`src/rtl/mem_arb_pkg.sv`:
```
// Shared types and constants for the instruction/data cache memory arbiter.
package mem_arb_pkg;

   localparam int unsigned ADDR_W_DEF = 32;
   localparam int unsigned LINE_W_DEF = 128;

   typedef enum logic [1:0] {
      IDLE = 2'd0,
      BUSY = 2'd1,
      RESP = 2'd2
   } arb_state_t;

   localparam logic REQ_I = 1'b0;
   localparam logic REQ_D = 1'b1;

   // The port that should be favoured after the given port has been granted.
   function automatic logic other_port(input logic id);
      return ~id;
   endfunction

endpackage

```
`src/rtl/mem_arbiter_arb_pick.sv`:
```
// Combinational two-way picker: returns the id of the requester to grant.
module arb_pick
   import mem_arb_pkg::*;
(
   input  logic i_req,
   input  logic d_req,
   input  logic ptr,
   input  logic rr_mode,
   output logic grant_c
);

   // Contention resolves to the pointer in round-robin mode, otherwise to D.
   always_comb begin
      grant_c = REQ_I;
      if (i_req && d_req) begin
         grant_c = rr_mode ? ptr : REQ_D;
      end else if (d_req) begin
         grant_c = REQ_D;
      end
   end

endmodule

```
`src/rtl/mem_arbiter.sv`:
```
// Arbitrates I-cache refills and D-cache refill/writeback onto one memory port.
// Define MEM_ARB_ROUND_ROBIN_EN to alternate grants on contention instead of fixed D priority.
module mem_arbiter
   import mem_arb_pkg::*;
#(
   parameter int unsigned ADDR_W = ADDR_W_DEF,
   parameter int unsigned LINE_W = LINE_W_DEF
) (
   input  logic              clk,
   input  logic              rst_n,
   input  logic              i_req,
   input  logic [ADDR_W-1:0] i_addr,
   output logic              i_ack,
   output logic [LINE_W-1:0] i_rdata,
   input  logic              d_req,
   input  logic              d_we,
   input  logic [ADDR_W-1:0] d_addr,
   input  logic [LINE_W-1:0] d_wdata,
   output logic              d_ack,
   output logic [LINE_W-1:0] d_rdata,
   output logic              mem_req,
   output logic              mem_we,
   output logic [ADDR_W-1:0] mem_addr,
   output logic [LINE_W-1:0] mem_wdata,
   input  logic              mem_ready,
   input  logic [LINE_W-1:0] mem_rdata,
   output logic              busy
);

   arb_state_t state_q, state_d;
   logic       start_c;
   logic       done_c;
   logic       grant_c;
   logic       id_q;
   logic       ptr_q;
   logic       rr_mode;

`ifdef MEM_ARB_ROUND_ROBIN_EN
   assign rr_mode = 1'b1;

   // Pointer names the port to favour on the next contended grant.
   always_ff @(posedge clk or negedge rst_n) begin
      if (!rst_n) begin
         ptr_q <= REQ_I;
      end else if (start_c) begin
         ptr_q <= other_port(grant_c);
      end
   end
`else
   assign rr_mode = 1'b0;
   assign ptr_q   = REQ_D;
`endif

   arb_pick u_pick (
      .i_req   (i_req),
      .d_req   (d_req),
      .ptr     (ptr_q),
      .rr_mode (rr_mode),
      .grant_c (grant_c)
   );

   always_ff @(posedge clk or negedge rst_n) begin
      if (!rst_n) begin
         state_q <= IDLE;
      end else begin
         state_q <= state_d;
      end
   end

   always_comb begin
      state_d = state_q;
      start_c = 1'b0;
      done_c  = 1'b0;
      case (state_q)
         IDLE: begin
            if (i_req || d_req) begin
               start_c = 1'b1;
               state_d = BUSY;
            end
         end
         BUSY: begin
            if (mem_ready) begin
               done_c  = 1'b1;
               state_d = RESP;
            end
         end
         RESP:    state_d = IDLE;
         default: state_d = IDLE;
      endcase
   end

   // Control outputs are registered copies of the next-state decode.
   always_ff @(posedge clk or negedge rst_n) begin
      if (!rst_n) begin
         mem_req <= 1'b0;
         busy    <= 1'b0;
         i_ack   <= 1'b0;
         d_ack   <= 1'b0;
      end else begin
         mem_req <= (state_d == BUSY);
         busy    <= (state_d != IDLE);
         i_ack   <= done_c && (id_q == REQ_I);
         d_ack   <= done_c && (id_q == REQ_D);
      end
   end

   // Request payload is latched at grant; returned line goes to the granted port only.
   always_ff @(posedge clk or negedge rst_n) begin
      if (!rst_n) begin
         id_q      <= REQ_I;
         mem_we    <= 1'b0;
         mem_addr  <= '0;
         mem_wdata <= '0;
         i_rdata   <= '0;
         d_rdata   <= '0;
      end else begin
         if (start_c) begin
            id_q      <= grant_c;
            mem_we    <= (grant_c == REQ_D) && d_we;
            mem_addr  <= (grant_c == REQ_D) ? d_addr : i_addr;
            mem_wdata <= (grant_c == REQ_D) ? d_wdata : '0;
         end
         if (done_c) begin
            if (id_q == REQ_D) begin
               d_rdata <= mem_rdata;
            end else begin
               i_rdata <= mem_rdata;
            end
         end
      end
   end

endmodule

```
`config.mk`:
```
export PLATFORM = ihp-sg13g2
export DESIGN_NAME = mem_arbiter
export DESIGN_NICKNAME = d
export VERILOG_FILES = /design/src/rtl/mem_arb_pkg.sv /design/src/rtl/mem_arbiter_arb_pick.sv /design/src/rtl/mem_arbiter.sv
export SDC_FILE = /design/constraint.sdc
export NUM_CORES = 1
export LEC_CHECK = 0
export ABC_CLOCK_PERIOD_IN_PS = 2100
export BUFFER_PORTS_ARGS = -buffer_cell sg13g2_buf_2
export CORE_MARGIN = 20
export CORE_UTILIZATION = 40
export CTS_BUF_LIST = sg13g2_buf_8
export CTS_CLUSTER_DIAMETER = 60
export CTS_CLUSTER_SIZE = 7
export DETAILED_ROUTE_END_ITERATION = 10
export PLACE_DENSITY = 0.68
export SETUP_SLACK_MARGIN = 0.15
export SLEW_MARGIN = 10
export SYNTH_ARGS = -nofsm -noshare
export SYNTH_HDL_FRONTEND = slang
export SYNTH_SLANG_ARGS = --single-unit
```
`constraint.sdc`:
```
create_clock -name clk -period 2.1 [get_ports clk]
set_input_delay 0.105 -clock clk [delete_from_list [all_inputs] [get_ports clk]]
set_output_delay 0.105 -clock clk [all_outputs]
set_load 0.005 [all_outputs]
```
# Yosys cells after proc, flatten, opt, wreduce, memory -nomap -nowiden
# Index checks and enable logic that the tools add are counted.
[word_totals]
regBits = 424
inputBits = 326
wordCells = 34
out_inout_bits = 421
[classes]
n_reduce_logical = 9
n_bitwise = 1
n_eq_ne = 2
muxes = 11
[op_table]
columns = ["op", "n"]
rows = [
  ["$mux 128", 1],
  ["$mux 32", 1],
  ["$mux 1", 6],
  ["$eq 2x1->1 const B", 2],
  ["$logic_and 1x1->1", 4],
  ["$mux 2", 2],
  ["$pmux 2 s2", 1],
  ["$reduce_and 2->1", 2],
  ["$logic_not 2->1", 1],
  ["$reduce_bool 2->1", 1],
  ["$logic_or 1x1->1", 1],
  ["$not 1->1", 1],
]

# Depth between registers and ports, before layout
# Gate-level depths: netlist (run 1).
[logic_depth]
ltp_word = 4
ltp_mapped = 8
ltp_nobuf = 3

# By module
# A second synthesis (run 1) with hierarchy kept.
[hier_totals]
hier_cells = 1081
area_unflattened_um2 = 31828.2
[modules_own_cells]
columns = ["mod", "cells_each", "n_inst", "area_per_inst_um2", "seq_area_each_um2"]
rows = [
  ["mem_arbiter", 1079, 1, 31806.4, 20722.3],
  ["arb_pick", 2, 1, 21.8, 0.0],
]

# Worst setup path before layout (run 1)
# OpenSTA, ideal clock, no wires.
[synth_timing]
path_kind = "register -> register"
start = "register state_q[0]"
end = "register d_rdata[100]"
required_ns = 1.978
slack_ns = 1.071
n_path_buf = 2
setup_time_ns = 0.122
t_arrival_ns = 0.908
stages_incl_launch_ff = 6
synth_period_minus_slack_ns = 1.029
cell_sequence = "dfrbpq_1 -> nand2_2 -> nor3_2 -> buf_16 -> buf_16 -> mux2_1"
[synth_via]
elab_chain_cells = 3
[synth_lines]
columns = ["item", "line_no", "rtl"]
rows = [
  ["start: declaration", "mem_arbiter.sv:30", "arb_state_t state_q, state_d;"],
  ["start signal: assignment", "mem_arbiter.sv:66", "state_q <= state_d;"],
  ["$eq 2x1->1", "mem_arbiter.sv:74", "case (state_q)"],
  ["$mux 1", "mem_arbiter.sv:74", ""],
  ["$reduce_and 2->1 (no source line)", "--", ""],
  ["end signal: assignment", "mem_arbiter.sv:125", "d_rdata <= mem_rdata;"],
  ["end: declaration", "mem_arbiter.sv:20", "output logic [LINE_W-1:0] d_rdata,"],
]
# Every way passes these cells.
# A chain may end at the register's enable or synchronous reset.

# Worst setup path in the final report (run 1)
[layout_timing]
start = "register state_q[1]"
end = "register mem_addr[24]"
[layout_via]
elab_chain_cells = 2
[layout_lines]
columns = ["item", "line_no", "rtl"]
rows = [
  ["$logic_not 2->1", "mem_arbiter.sv:74", ""],
  ["$mux 1", "mem_arbiter.sv:74", ""],
  ["end signal: assignment", "mem_arbiter.sv:120", "mem_addr <= (grant_c == REQ_D) ? d_addr : i_addr;"],
  ["end: declaration", "mem_arbiter.sv:23", "output logic [ADDR_W-1:0] mem_addr,"],
]
# Every way passes these cells.

==> metrics.log, run 1 <==
INFO  metric ys.warnings.count = 1
INFO  metric violated_checks = fanout limit
INFO  metric grt_pass1_vias = between 15k and 20k
INFO  metric gp_routability_congestion = between 0.6 and 0.7
INFO  metric pin_count_of_the_biggest_net_entering_global_routing = 17
INFO  metric largest_incremental_delay_on_the_critical_path = about 0.25 ns
INFO  metric starting_density = between 40% and 50%
INFO  metric synth_fp_nets = about 1.5k
INFO  metric wire_length_of_the_first_global_routing_pass = around 130 mm
INFO  metric drt-wirelength-per-cell = around 37 um
INFO  metric layout-drive-gt1-share = 35.5%
INFO  metric die_area = approximately 100000 sq um
INFO  metric worstSetupPathType = flip-flop to flip-flop
INFO  metric post-route-min-period = around 1.6 ns
INFO  metric leftover_overflow_at_the_end_of_global_routing = 0
INFO  metric power.sequential.fraction = a little under three fifths
INFO  metric pwr-share-clk = about 19%
INFO  metric antenna_found_initial = 0
INFO  metric timing.final.crit_share = around 76%
INFO  metric drtIter0Drc = between 800 and 900
INFO  metric final-hold-violation-count = 0
INFO  metric detailroute.via_count = around 14k
INFO  metric utilization = between 50% and 60%
INFO  metric post-dp-hpwl = slightly above 70 mm
INFO  metric crit_path_max_delay_cell_type = nor2b_2
INFO  metric drt_pre_antenna_iters = 4
INFO  metric run_status = complete, but fails checks
INFO  metric sw_frac_of_total = 22.8%
INFO  metric total_leakage_power = between 2000 and 2500 nW
INFO  metric clock_tree_from_tritoncts = built
INFO  metric worstMarginPinSlew = 0.290 ns
INFO  metric fmax = roughly 0.63 GHz
INFO  metric yosysTopAreaCellShare = between 60% and 70%
INFO  metric clk_root_buffer_cell = buf_8
INFO  metric synthTopCellsByArea = dfrbpq_1 (66%), mux2_1 (18%), o21ai_1 (3.7%)
INFO  metric cts_post_setup_buffers_inserted = 0
INFO  metric hp-class = input pin to flip-flop
INFO  metric report.final.slew_viol_count = 0
INFO  metric fin_worst_hold_slack = between 0.04 and 0.05 ns
INFO  metric cp-start-kind = flip-flop
INFO  metric final.setup.tns = 0 ns
INFO  metric floorplan.core_area = 77400 sq um
INFO  metric netSwitchingPower = approximately 7.0 mW
INFO  metric fanout_violations = 1
INFO  metric placementRows = 73
INFO  metric num_tap_cells = 0
INFO  metric timing.slew.headroom = between 80% and 90%
INFO  metric max-clock-path-buffers = 3
INFO  metric ys_seq_area_share = roughly 66%
INFO  metric layout.nets = about 2.8k
INFO  metric power_per_cell_area = 692 nW/um^2
INFO  metric power_frac_comb = ~25%
INFO  metric cts.htree.levels = 4
INFO  metric cell_internal_pwr = 23.9 mW
INFO  metric timing.critical_path.max_delay_family = buffers and inverters
INFO  metric postRouteWirelength = roughly 92 mm
INFO  metric syn-mean-instance-area = between 20 and 30 sq um
INFO  metric antenna_cells = 0
INFO  metric grt_setup_unrepaired = no
INFO  metric setup_viol = 0
INFO  metric io_pins = about 750
INFO  metric crit_path_end_kind = flip-flop
INFO  metric area_delta_synth_final = 41.7%
INFO  metric cts.clk_slew.worst_paths = around 0.030 ns
INFO  metric ant_nets = 0
INFO  metric port_buffers = ~750
INFO  metric dieWidth = approximately 320 um
INFO  metric clkSinkCount = roughly 420
INFO  metric timing.critical_path.arrival = about 1.8 ns
INFO  metric drt-vias-per-instance = 5.85
INFO  metric synth.largest_area_cell = dfrbpq_1
INFO  metric maxCapViolations = 0
INFO  metric worst-path-buf-inv = 3
INFO  metric post_synth_instance_area = 31600 sq um
INFO  metric crit_top_cell = buf_1
INFO  metric worstPathCellList = nor2_2, nor2b_2, buf_1, buf_1, buf_1, mux2_1
INFO  metric netlist_cell_types = 18
INFO  metric die-height = around 320 um
INFO  metric metal2Wirelength = 48.4 mm
INFO  metric globalRouteTotalUtil = 11.2%
INFO  metric clock_latency = 0.34 ns
INFO  metric wl_metal3 = around 39 mm
INFO  metric ir_worst_vdd = between 0.008 and 0.009 V
INFO  metric ys_ff_latch = 423
INFO  metric synthCells = around 1.2k
INFO  metric metal4WireLength = 4.32 mm
INFO  metric cts_buffers = between 80 and 90
INFO  metric crit_required = 2.32 ns
INFO  metric finClkSkew = between 0.01 and 0.015 ns
INFO  metric drt_drc_violations_left = 0
INFO  metric worst-path-max-fanout = 8
==> synth_stat cells <==
cell type,count
nor3_2,2
nor2_1,2
and2_1,1
buf_8,16
mux2_1,320
inv_1,131
nand2_1,1
buf_2,13
nand3_1,129
nor2b_2,1
a21oi_1,1
buf_4,8
dfrbpq_1,423
o21ai_1,130
nor2_2,1
buf_16,25
buf_1,18
nand2_2,1
==> cells by family (layout without fill, tap and decap cells) <==
logic type | Yosys count | count (layout) | synth area share, %
AO/OA/AOI/OAI | 131 | 131 | 3.76
flip-flops | 423 | 423 | 65.6
multiplexers | 320 | 320 | 18.4
buffers and inverters | 211 | 1453 | 8.20
AND/OR/NAND/NOR | 138 | 138 | 4.02
==> metal layers <==
metal   track usage, %  up-vias  share of wire [%]
Metal1               -     6987                  -
Metal2            28.1     6999                 53
Metal4            1.09        4                4.7
Metal5               0        -               0.10
Metal3            17.0      441                 43
==> registers in the layout, indices dropped and copies added (netlist names) <==
register,cells
i_rdata,128
state_q,2
id_q,1
d_rdata,128
mem_we,1
mem_addr,32
d_ack,1
busy,1
mem_wdata,128
i_ack,1
==> timing repair <==
action | in CTS | in global routing
hold endpoints to repair | 390 | 1
gates resized for setup | 0 | 0
endpoints found under the setup margin | 0 | 0
hold buffers | 265 | 1
==> worst reg2reg max path: cells and delay by family, from the launching register on <==
family / cells / stage delay, ns
buffers and inverters: 3 / 0.59
muxes: 1 / 0.22
and+or+nand+nor: 2 / 0.43
DFF: 1 / 0.23
==> metrics by stage <==
| stage | total power, mW | setup WS [ns] | std cells | area, sq um |
|---|---|---|---|---|
| 2_1_floorplan | 20.6 | 1.07 | 1223 | 31600 |
| 3_3_place_gp | 24.7 | 0.557 | 2090 | 38000 |
| 3_5_place_dp | 24.9 | 0.517 | 2090 | 38000 |
| 4_1_cts | 30.9 | 0.510 | 2464 | 44700 |
| 5_1_grt | 32.2 | 0.378 | 2465 | 44700 |
| 6_report | 31.0 | 0.509 | 2465 | 44700 |
==> layout make-up <==
class                           instances  area [sq um]
Clock buffer                           99          2340
Inverter                              131           713
Clock inverter                         10          78.0
Multi-Input combinational cell        589          8260
Sequential cell                       423         20700
Fill cell                            3675         32600
Timing Repair Buffer                 1213         12600
==> cells in the final DEF (no fill, tap or decap), types with 3 or more instances in the layout <==
master	n
buf_2	762
dfrbpq_1	423
mux2_1	320
dlygate4sd3_1	266
buf_1	183
inv_1	134
o21ai_1	130
nand3_1	129
buf_8	101
inv_2	4
inv_4	3
==> power groups by stage <==
stage	registers [mW]	logic [mW]	clock network, mW
global route	17.8	8.31	6.06
CTS	17.5	7.68	5.77
finish	17.5	7.72	5.72
detailed placement	17.5	7.34	0
global placement	17.5	7.25	0
floorplan	17.2	3.41	0
==> final timing paths <==
| path | startpoint | end | slack [ns] | depth (start not counted) |
|---|---|---|---|---|
| min in group asynchronous | rst_n | i_rdata[0]$_DFFE_PN0P_ | 0.23 | 2 |
| worst min-delay path | d_addr[12] | mem_addr[12]$_DFFE_PN0P_ | 0.04 | 3 |
| max in group asynchronous | rst_n | d_rdata[83]$_DFFE_PN0P_ | 1.25 | 5 |
| worst max register to register | state_q[1]$_DFF_PN0_ | mem_addr[24]$_DFFE_PN0P_ | 0.51 | 6 |
| worst max-delay path | state_q[1]$_DFF_PN0_ | mem_addr[24]$_DFFE_PN0P_ | 0.51 | 6 |
| worst min register to register | mem_wdata[101]$_DFFE_PN0P_ | mem_wdata[101]$_DFFE_PN0P_ | 0.30 | 2 |
Note: power is estimated with default switching activity, not from simulation.
==> run 2, diff against run 1 <==
--- a/config.mk
+++ b/config.mk
@@ -5,7 +5,7 @@
 export SDC_FILE = /design/constraint.sdc
 export NUM_CORES = 1
 export LEC_CHECK = 0
-export ABC_CLOCK_PERIOD_IN_PS = 2100
+export ABC_CLOCK_PERIOD_IN_PS = 1470
 export BUFFER_PORTS_ARGS = -buffer_cell sg13g2_buf_2
 export CORE_MARGIN = 20
 export CORE_UTILIZATION = 40
==> constraint.sdc (replaced) <==
create_clock -name clk -period 1.47 [get_ports clk]
set_input_delay 0.0735 -clock clk [delete_from_list [all_inputs] [get_ports clk]]
set_output_delay 0.0735 -clock clk [all_outputs]
set_load 0.005 [all_outputs]
==> run 2 against run 1 <==
  * The flow still finishes with violations (fanout limit)
  * Final cell count increased by 1.6%
  * Largest power group unchanged
  * Clock skew rose by 0.0024 ns
  * Via count up 2.6%
  * Clock power grew 26%
  * Combinational power grew 49%
  * Global-route usage rose by 0.37 points
  * Total power grew 41%
==> metrics.log, run 2 (synthesis results as in run 1) <==
INFO  metric die_area = 103000 sq um (unchanged)
INFO  metric clkSinkCount = 423 (unchanged)
INFO  metric clock_latency = 0.35 ns (was 0.34 ns)
INFO  metric layout_setup_ws = 0.218 ns (was 0.509 ns)
INFO  metric pin_count_of_the_biggest_net_entering_global_routing = 17 (unchanged)
INFO  metric starting_density = 40.8% (unchanged)
INFO  metric ir_worst_vdd = 0.0147 V (was 0.00851 V)
INFO  metric biggest_registers_after_layout = d_rdata (128), i_rdata (128), mem_wdata (128) (unchanged)
INFO  metric area_delta_synth_final = 44.3% (was 41.7%)
INFO  metric clk_root_buffer_cell = buf_8 (unchanged)
INFO  metric globalRouteTotalUtil = 11.6% (was 11.2%)
INFO  metric leftover_overflow_at_the_end_of_global_routing = 0 (unchanged)
INFO  metric setup_viol = 0 (unchanged)
INFO  metric final-hold-violation-count = 0 (unchanged)
INFO  metric dp_worst_setup_slack = 0.208 ns (was 0.517 ns)
INFO  metric timing.critical_path.arrival = 1.48 ns (was 1.81 ns)
INFO  metric hp-class = input pin to flip-flop (unchanged)
INFO  metric cp-start-kind = flip-flop (unchanged)
INFO  metric post-route-min-period = 1.25 ns (was 1.59 ns)
INFO  metric multi_input_gate_area = 8260 sq um (unchanged)
INFO  metric crit_top_cell = buf_2 (was buf_1)
INFO  metric grt_pass1_vias = 15.5k (was 15.4k)
INFO  metric max-clock-path-buffers = 3 (unchanged)
INFO  metric layout-drive-gt1-share = 36.3% (was 35.5%)
INFO  metric crit_path_end_kind = flip-flop (unchanged)
INFO  metric crit_required = 1.69 ns (was 2.32 ns)
INFO  metric power_per_cell_area = 959 nW/um^2 (was 692 nW/um^2)
INFO  metric clock_tree_from_tritoncts = built (unchanged)
INFO  metric drt-wirelength-per-cell = 38.2 um (was 37.3 um)
INFO  metric worstPathCellList = nand2_2, nor3_2, buf_2, buf_8, buf_2, buf_2, mux2_1 (was nor2_2, nor2b_2, buf_1, buf_1, buf_1, mux2_1)
INFO  metric finClkSkew = 0.0153 ns (was 0.0128 ns)
INFO  metric worst-path-max-fanout = 7 (was 8)
INFO  metric port_buffers = 746 (unchanged)
INFO  metric placementRows = 73 (unchanged)
INFO  metric wire_length_of_the_first_global_routing_pass = 133 mm (was 130 mm)
INFO  metric grt_setup_unrepaired = no (unchanged)
INFO  metric violated_checks = fanout limit (unchanged)
INFO  metric layout.nets = 2825 (was 2766)
INFO  metric floorplan.core_area = 77400 sq um (unchanged)
INFO  metric final.setup.tns = 0 ns (unchanged)
INFO  metric die-height = 321 um (unchanged)
INFO  metric drtIter0Drc = 1089 (was 812)
INFO  metric final_common_cell = buf_2 (unchanged)
INFO  metric io_pins = 747 (unchanged)
INFO  metric dieWidth = 321 um (unchanged)
INFO  metric timing.slew.headroom = 90.1% (was 88.4%)
INFO  metric ant_nets = 0 (unchanged)
INFO  metric largest_incremental_delay_on_the_critical_path = 0.22 ns (was 0.25 ns)
INFO  metric worstSetupPathType = flip-flop to flip-flop (unchanged)
INFO  metric fin_worst_hold_slack = 0.0580 ns (was 0.0424 ns)
INFO  metric num_tap_cells = 0 (unchanged)
INFO  metric detailroute.via_count = 14.8k (was 14.4k)
INFO  metric drt-vias-per-instance = 5.91 (was 5.85)
INFO  metric fill_cell_count = 3590 (was 3675)
INFO  metric fmax = 0.798 GHz (was 0.629 GHz)
INFO  metric report.final.slew_viol_count = 0 (unchanged)
INFO  metric layout_common_cells = buf_2 (791), dfrbpq_1 (423), mux2_1 (320), dlygate4sd3_1 (312), buf_1 (142) (was buf_2 (762), dfrbpq_1 (423), mux2_1 (320), dlygate4sd3_1 (266), buf_1 (183))
INFO  metric gp_routability_congestion = 0.634 (was 0.640)
INFO  metric cts_buffers = 81 (was 82)
INFO  metric cts.htree.levels = 4 (unchanged)
INFO  metric final-seq-area = 20700 sq um (unchanged)
INFO  metric postRouteWirelength = 95.6 mm (was 91.9 mm)
INFO  metric cts.clk_slew.worst_paths = 0.03 ns (about the same)
INFO  metric fanout_violations = 1 (unchanged)
INFO  metric worstMarginPinSlew = 0.249 ns (was 0.290 ns)
INFO  metric antenna_cells = 0 (unchanged)
INFO  metric run_status = complete, but fails checks (unchanged)
INFO  metric timing.final.crit_share = 85.2% (was 75.8%)
INFO  metric total_leakage_power = 2450 nW (was 2470 nW)
INFO  metric drt_pre_antenna_iters = 6 (was 4)
INFO  metric antenna_found_initial = 0 (unchanged)
INFO  metric drt_drc_violations_left = 0 (unchanged)
INFO  metric post-dp-hpwl = 70.9 mm (was 70.5 mm)
INFO  metric crit_path_max_delay_cell_type = dfrbpq_1 (was nor2b_2)
INFO  metric maxCapViolations = 0 (unchanged)
==> run 2: changes by cell type in the layout (fill, tap and decap cells not counted), sizes merged <==
cell	previous run	this run
inv	141	138
buf	1046	1043
dlygate4sd3	266	312
==> run 2: cell type report <==
cell class,count,share of cell area [%]
inverters,131,1.56
repair buffers,1273,30.5
flip-flops and latches,423,45.5
multi-input cells,589,18.1
clock inverters,7,0.131
clock buffers,82,4.24
==> run 2: final timing paths <==
kind,start,cells after the start,slack [ns],to
worst max register to register,state_q[0]$_DFF_PN0_,7,0.22,d_rdata[27]$_DFFE_PN0P_
min in group asynchronous,rst_n,2,0.39,d_rdata[103]$_DFFE_PN0P_
worst min-delay path,i_addr[0],3,0.06,mem_addr[0]$_DFFE_PN0P_
worst min register to register,mem_wdata[5]$_DFFE_PN0P_,2,0.30,mem_wdata[5]$_DFFE_PN0P_
max in group asynchronous,rst_n,5,0.44,mem_addr[12]$_DFFE_PN0P_
worst max-delay path,state_q[0]$_DFF_PN0_,7,0.22,d_rdata[27]$_DFFE_PN0P_
==> run 2: power by group <==
part	internal [mW]	total, mW	switching (mW)
registers	22.9	25.0	2.07
logic	6.56	11.5	4.97
clock network	4.13	7.19	3.06
total	33.6	43.7	10.1
==> run 2: per-stage QoR <==
step / instance area [sq um] / total power [mW] / util, % / cells
after detailed placement: 38500 / 35.8 / 49.7 / 2103
final: 45600 / 43.7 / 58.9 / 2505
after global routing: 45600 / 45.4 / 58.9 / 2505
after global placement: 38500 / 35.6 / 49.7 / 2103
after floorplan: 31600 / 29.5 / - / 1223
after CTS: 45500 / 43.5 / 58.8 / 2500
==> run 2: critical path: cells and delay by family, from the launching register on <==
family	cells	cell delay (ns)
buffers and inverters	4	0.50
DFF	1	0.22
muxes	1	0.19
and+or+nand+nor	2	0.24
==> run 2: what timing repair did <==
item                                   CTS  global route
setup endpoints to repair                0            11
hold buffers                           308             4
resized for setup                        0             2
endpoints found under the hold margin  419             3
setup buffers                            0             1
==> run 2: layer usage <==
layer	routed length, um	vias to the layer above	share of wire (%)	GRT usage (%)
Metal1	-	7097	-	-
Metal2	50700	7198	53	29.9
Metal3	39500	505	41	16.9
Metal4	5290	10	5.5	1.06
Metal5	88	-	0.092	0
==> run 3, diff against run 2 <==
--- a/config.mk
+++ b/config.mk
@@ -9,7 +9,7 @@
 export BUFFER_PORTS_ARGS = -buffer_cell sg13g2_buf_2
 export CORE_MARGIN = 20
 export CORE_UTILIZATION = 40
-export CTS_BUF_LIST = sg13g2_buf_8
+export CTS_BUF_LIST = sg13g2_buf_4
 export CTS_CLUSTER_DIAMETER = 60
 export CTS_CLUSTER_SIZE = 7
 export DETAILED_ROUTE_END_ITERATION = 10
==> run 3 against run 2 <==
  * Count of clock-buffer cells in the layout is 1 lower
  * The flow still finishes with violations (fanout limit)
  * Total power is 5.7% lower
  * Largest cell class unchanged
  * Non-clock buffer count is 16 higher
  * Critical endpoint is now mem_addr[14]$_DFFE_PN0P_
  * Fmax is 7.8% lower
  * Combinational power hardly changed
==> metrics.log, run 3 (synthesis results as in run 1) <==
INFO  metric fill_cell_count = 3628 (was 3590)
INFO  metric r2r_end = d_rdata[62]$_DFFE_PN0P_ (was d_rdata[27]$_DFFE_PN0P_)
INFO  metric violated_checks = fanout limit (unchanged)
INFO  metric cts.clk_slew.worst_paths = 0.06 ns (was 0.03 ns)
INFO  metric drt_drc_violations_left = 0 (unchanged)
INFO  metric floorplan.core_area = 77400 sq um (unchanged)
INFO  metric starting_density = 40.8% (unchanged)
INFO  metric num_tap_cells = 0 (unchanged)
INFO  metric post-route-min-period = 1.36 ns (was 1.25 ns)
INFO  metric drt_pre_antenna_iters = 5 (was 6)
INFO  metric hold_path_depth = 4 (was 3)
INFO  metric clk_root_buffer_cell = buf_4 (was buf_8)
INFO  metric worstPathCellList = dlygate4sd3_1, buf_2, buf_1, buf_2, mux2_1, dlygate4sd3_1, mux2_1 (was nand2_2, nor3_2, buf_2, buf_8, buf_2, buf_2, mux2_1)
INFO  metric worst-path-max-fanout = 7 (unchanged)
INFO  metric run_status = complete, but fails checks (unchanged)
INFO  metric maxCapViolations = 0 (unchanged)
INFO  metric wire_length_of_the_first_global_routing_pass = 133 mm (about the same)
INFO  metric fin_worst_hold_slack = 0.155 ns (was 0.0580 ns)
INFO  metric ir_worst_vdd = 0.0179 V (was 0.0147 V)
INFO  metric die-height = 321 um (unchanged)
INFO  metric cp-start-kind = input pin (was flip-flop)
INFO  metric layout_common_cells = buf_2 (795), dfrbpq_1 (422), dlygate4sd3_1 (328), mux2_1 (320), buf_1 (139) (was buf_2 (791), dfrbpq_1 (423), mux2_1 (320), dlygate4sd3_1 (312), buf_1 (142))
INFO  metric grt_pass1_vias = 15.5k (about the same)
INFO  metric dp_worst_setup_slack = 0.208 ns (unchanged)
INFO  metric reg2reg_from = state_q[0]$_DFF_PN0_ (unchanged)
INFO  metric crit_required = 1.81 ns (was 1.69 ns)
INFO  metric worst_setup_path_startpoint = d_req (was state_q[0]$_DFF_PN0_)
INFO  metric port_buffers = 746 (unchanged)
INFO  metric total_leakage_power = 2460 nW (was 2450 nW)
INFO  metric final.setup.tns = 0 ns (unchanged)
INFO  metric pin_count_of_the_biggest_net_entering_global_routing = 17 (unchanged)
INFO  metric grt_setup_unrepaired = no (unchanged)
INFO  metric multi_input_gate_area = 8260 sq um (unchanged)
INFO  metric r2r_slack = 0.23 ns (was 0.22 ns)
INFO  metric crit_end = mem_addr[14]$_DFFE_PN0P_ (was d_rdata[27]$_DFFE_PN0P_)
INFO  metric final_common_cell = buf_2 (unchanged)
INFO  metric timing.reg2reg.worst_path_depth = 7 (unchanged)
INFO  metric timing.critical_path.max_delay_family = buffers and inverters (unchanged)
INFO  metric fanout_violations = 1 (unchanged)
INFO  metric crit_path_max_delay_cell_type = dlygate4sd3_1 (was dfrbpq_1)
INFO  metric hp-class = input pin to flip-flop (unchanged)
INFO  metric ant_nets = 0 (unchanged)
INFO  metric placementRows = 73 (unchanged)
INFO  metric postRouteWirelength = 95.1 mm (was 95.6 mm)
INFO  metric leftover_overflow_at_the_end_of_global_routing = 0 (unchanged)
INFO  metric layout.nets = 2841 (was 2825)
INFO  metric globalRouteTotalUtil = 11.6% (about the same)
INFO  metric antenna_found_initial = 0 (unchanged)
INFO  metric io_pins = 747 (unchanged)
INFO  metric timing.critical_path.arrival = 1.70 ns (was 1.48 ns)
INFO  metric finClkSkew = 0.0265 ns (was 0.0153 ns)
INFO  metric layout_setup_ws = 0.112 ns (was 0.218 ns)
INFO  metric p_total = 41.2 mW (was 43.7 mW)
INFO  metric worstSetupPathType = input pin to flip-flop (was flip-flop to flip-flop)
INFO  metric drt-vias-per-instance = 5.90 (was 5.91)
INFO  metric area_delta_synth_final = 42.8% (was 44.3%)
INFO  metric biggest_registers_after_layout = d_rdata (128), i_rdata (128), mem_wdata (128) (unchanged)
INFO  metric setup_viol = 0 (unchanged)
INFO  metric cts.htree.levels = 4 (unchanged)
INFO  metric die_area = 103000 sq um (unchanged)
INFO  metric hold_path.startpoint = d_wdata[109] (was i_addr[0])
INFO  metric largest_incremental_delay_on_the_critical_path = 0.40 ns (was 0.22 ns)
INFO  metric clock_latency = 0.47 ns (was 0.35 ns)
INFO  metric timing.slew.headroom = 90.2% (was 90.1%)
INFO  metric antenna_cells = 0 (unchanged)
INFO  metric max-clock-path-buffers = 3 (unchanged)
INFO  metric layout-drive-gt1-share = 36.3% (about the same)
INFO  metric post-dp-hpwl = 70.9 mm (unchanged)
INFO  metric fmax = 0.736 GHz (was 0.798 GHz)
INFO  metric worst-path-buf-inv = 5 (was 4)
INFO  metric clkSinkCount = 423 (unchanged)
INFO  metric gp_routability_congestion = 0.634 (unchanged)
INFO  metric worstMarginPinSlew = 0.245 ns (was 0.249 ns)
INFO  metric crit_path_end_kind = flip-flop (unchanged)
INFO  metric drt-wirelength-per-cell = 37.7 um (was 38.2 um)
INFO  metric power_per_cell_area = 914 nW/um^2 (was 959 nW/um^2)
INFO  metric final-hold-violation-count = 0 (unchanged)
INFO  metric final-seq-area = 20700 sq um (about the same)
INFO  metric dieWidth = 321 um (unchanged)
INFO  metric timing.final.crit_share = 92.4% (was 85.2%)
INFO  metric cts_buffers = 81 (unchanged)
INFO  metric crit_cells = 7 (unchanged)
INFO  metric report.final.slew_viol_count = 0 (unchanged)
INFO  metric clock_tree_from_tritoncts = built (unchanged)
INFO  metric detailroute.via_count = 14.9k (was 14.8k)
INFO  metric drtIter0Drc = 984 (was 1089)
[run 3: final cells by class]
class	count	area share [%]
sequential	423	46.0
timing repair buffer	1289	31.4
multi-input combinational	589	18.3
clock buffer	81	2.61
inverter	131	1.58
clock inverter	8	0.157
[run 3: per-layer routing]
metal | part of all wire (%) | up-vias | track usage, % | wire length [um]
Metal1 | - | 7107 | - | -
Metal4 | 5.3 | 4 | 1.11 | 4990
Metal3 | 42 | 537 | 17.2 | 39800
Metal5 | 0.019 | - | 0 | 18
Metal2 | 53 | 7219 | 29.6 | 50200
[run 3: where the power goes]
group	total (mW)	internal (mW)	switching [mW]
logic	11.6	6.59	4.99
clock network	4.73	2.07	2.66
registers	24.9	22.9	2.05
total	41.2	31.5	9.71
[run 3: how the worst min path moves through the flow]
stage	endpoint
global route	mem_wdata[98]$_DFFE_PN0P_
finish	mem_wdata[109]$_DFFE_PN0P_
CTS	mem_wdata[58]$_DFFE_PN0P_
global placement	mem_wdata[58]$_DFFE_PN0P_
floorplan	busy$_DFF_PN0_
detailed placement	mem_wdata[80]$_DFFE_PN0P_
[run 3: timing repair]
action | 4_1_cts | 5_1_grt
gates resized for setup | 0 | 5
setup endpoints to repair | 0 | 23
setup buffers | 0 | 1
endpoints found under the hold margin | 424 | 0
hold buffers | 328 | 0
[run 3: stage by stage]
stage	cell area (sq um)	std cells	util, %
after global placement	38500	2103	49.7
after floorplan	31600	1223	-
after detailed placement	38500	2103	49.7
after CTS	45100	2520	58.3
after global routing	45100	2521	58.3
final	45100	2521	58.3
[run 3: worst min-delay path: stages]
cell and delay [ns]:
dlygate4sd3_1 0.36, buf_2 0.08, nand3_1 0.04, o21ai_1 0.04
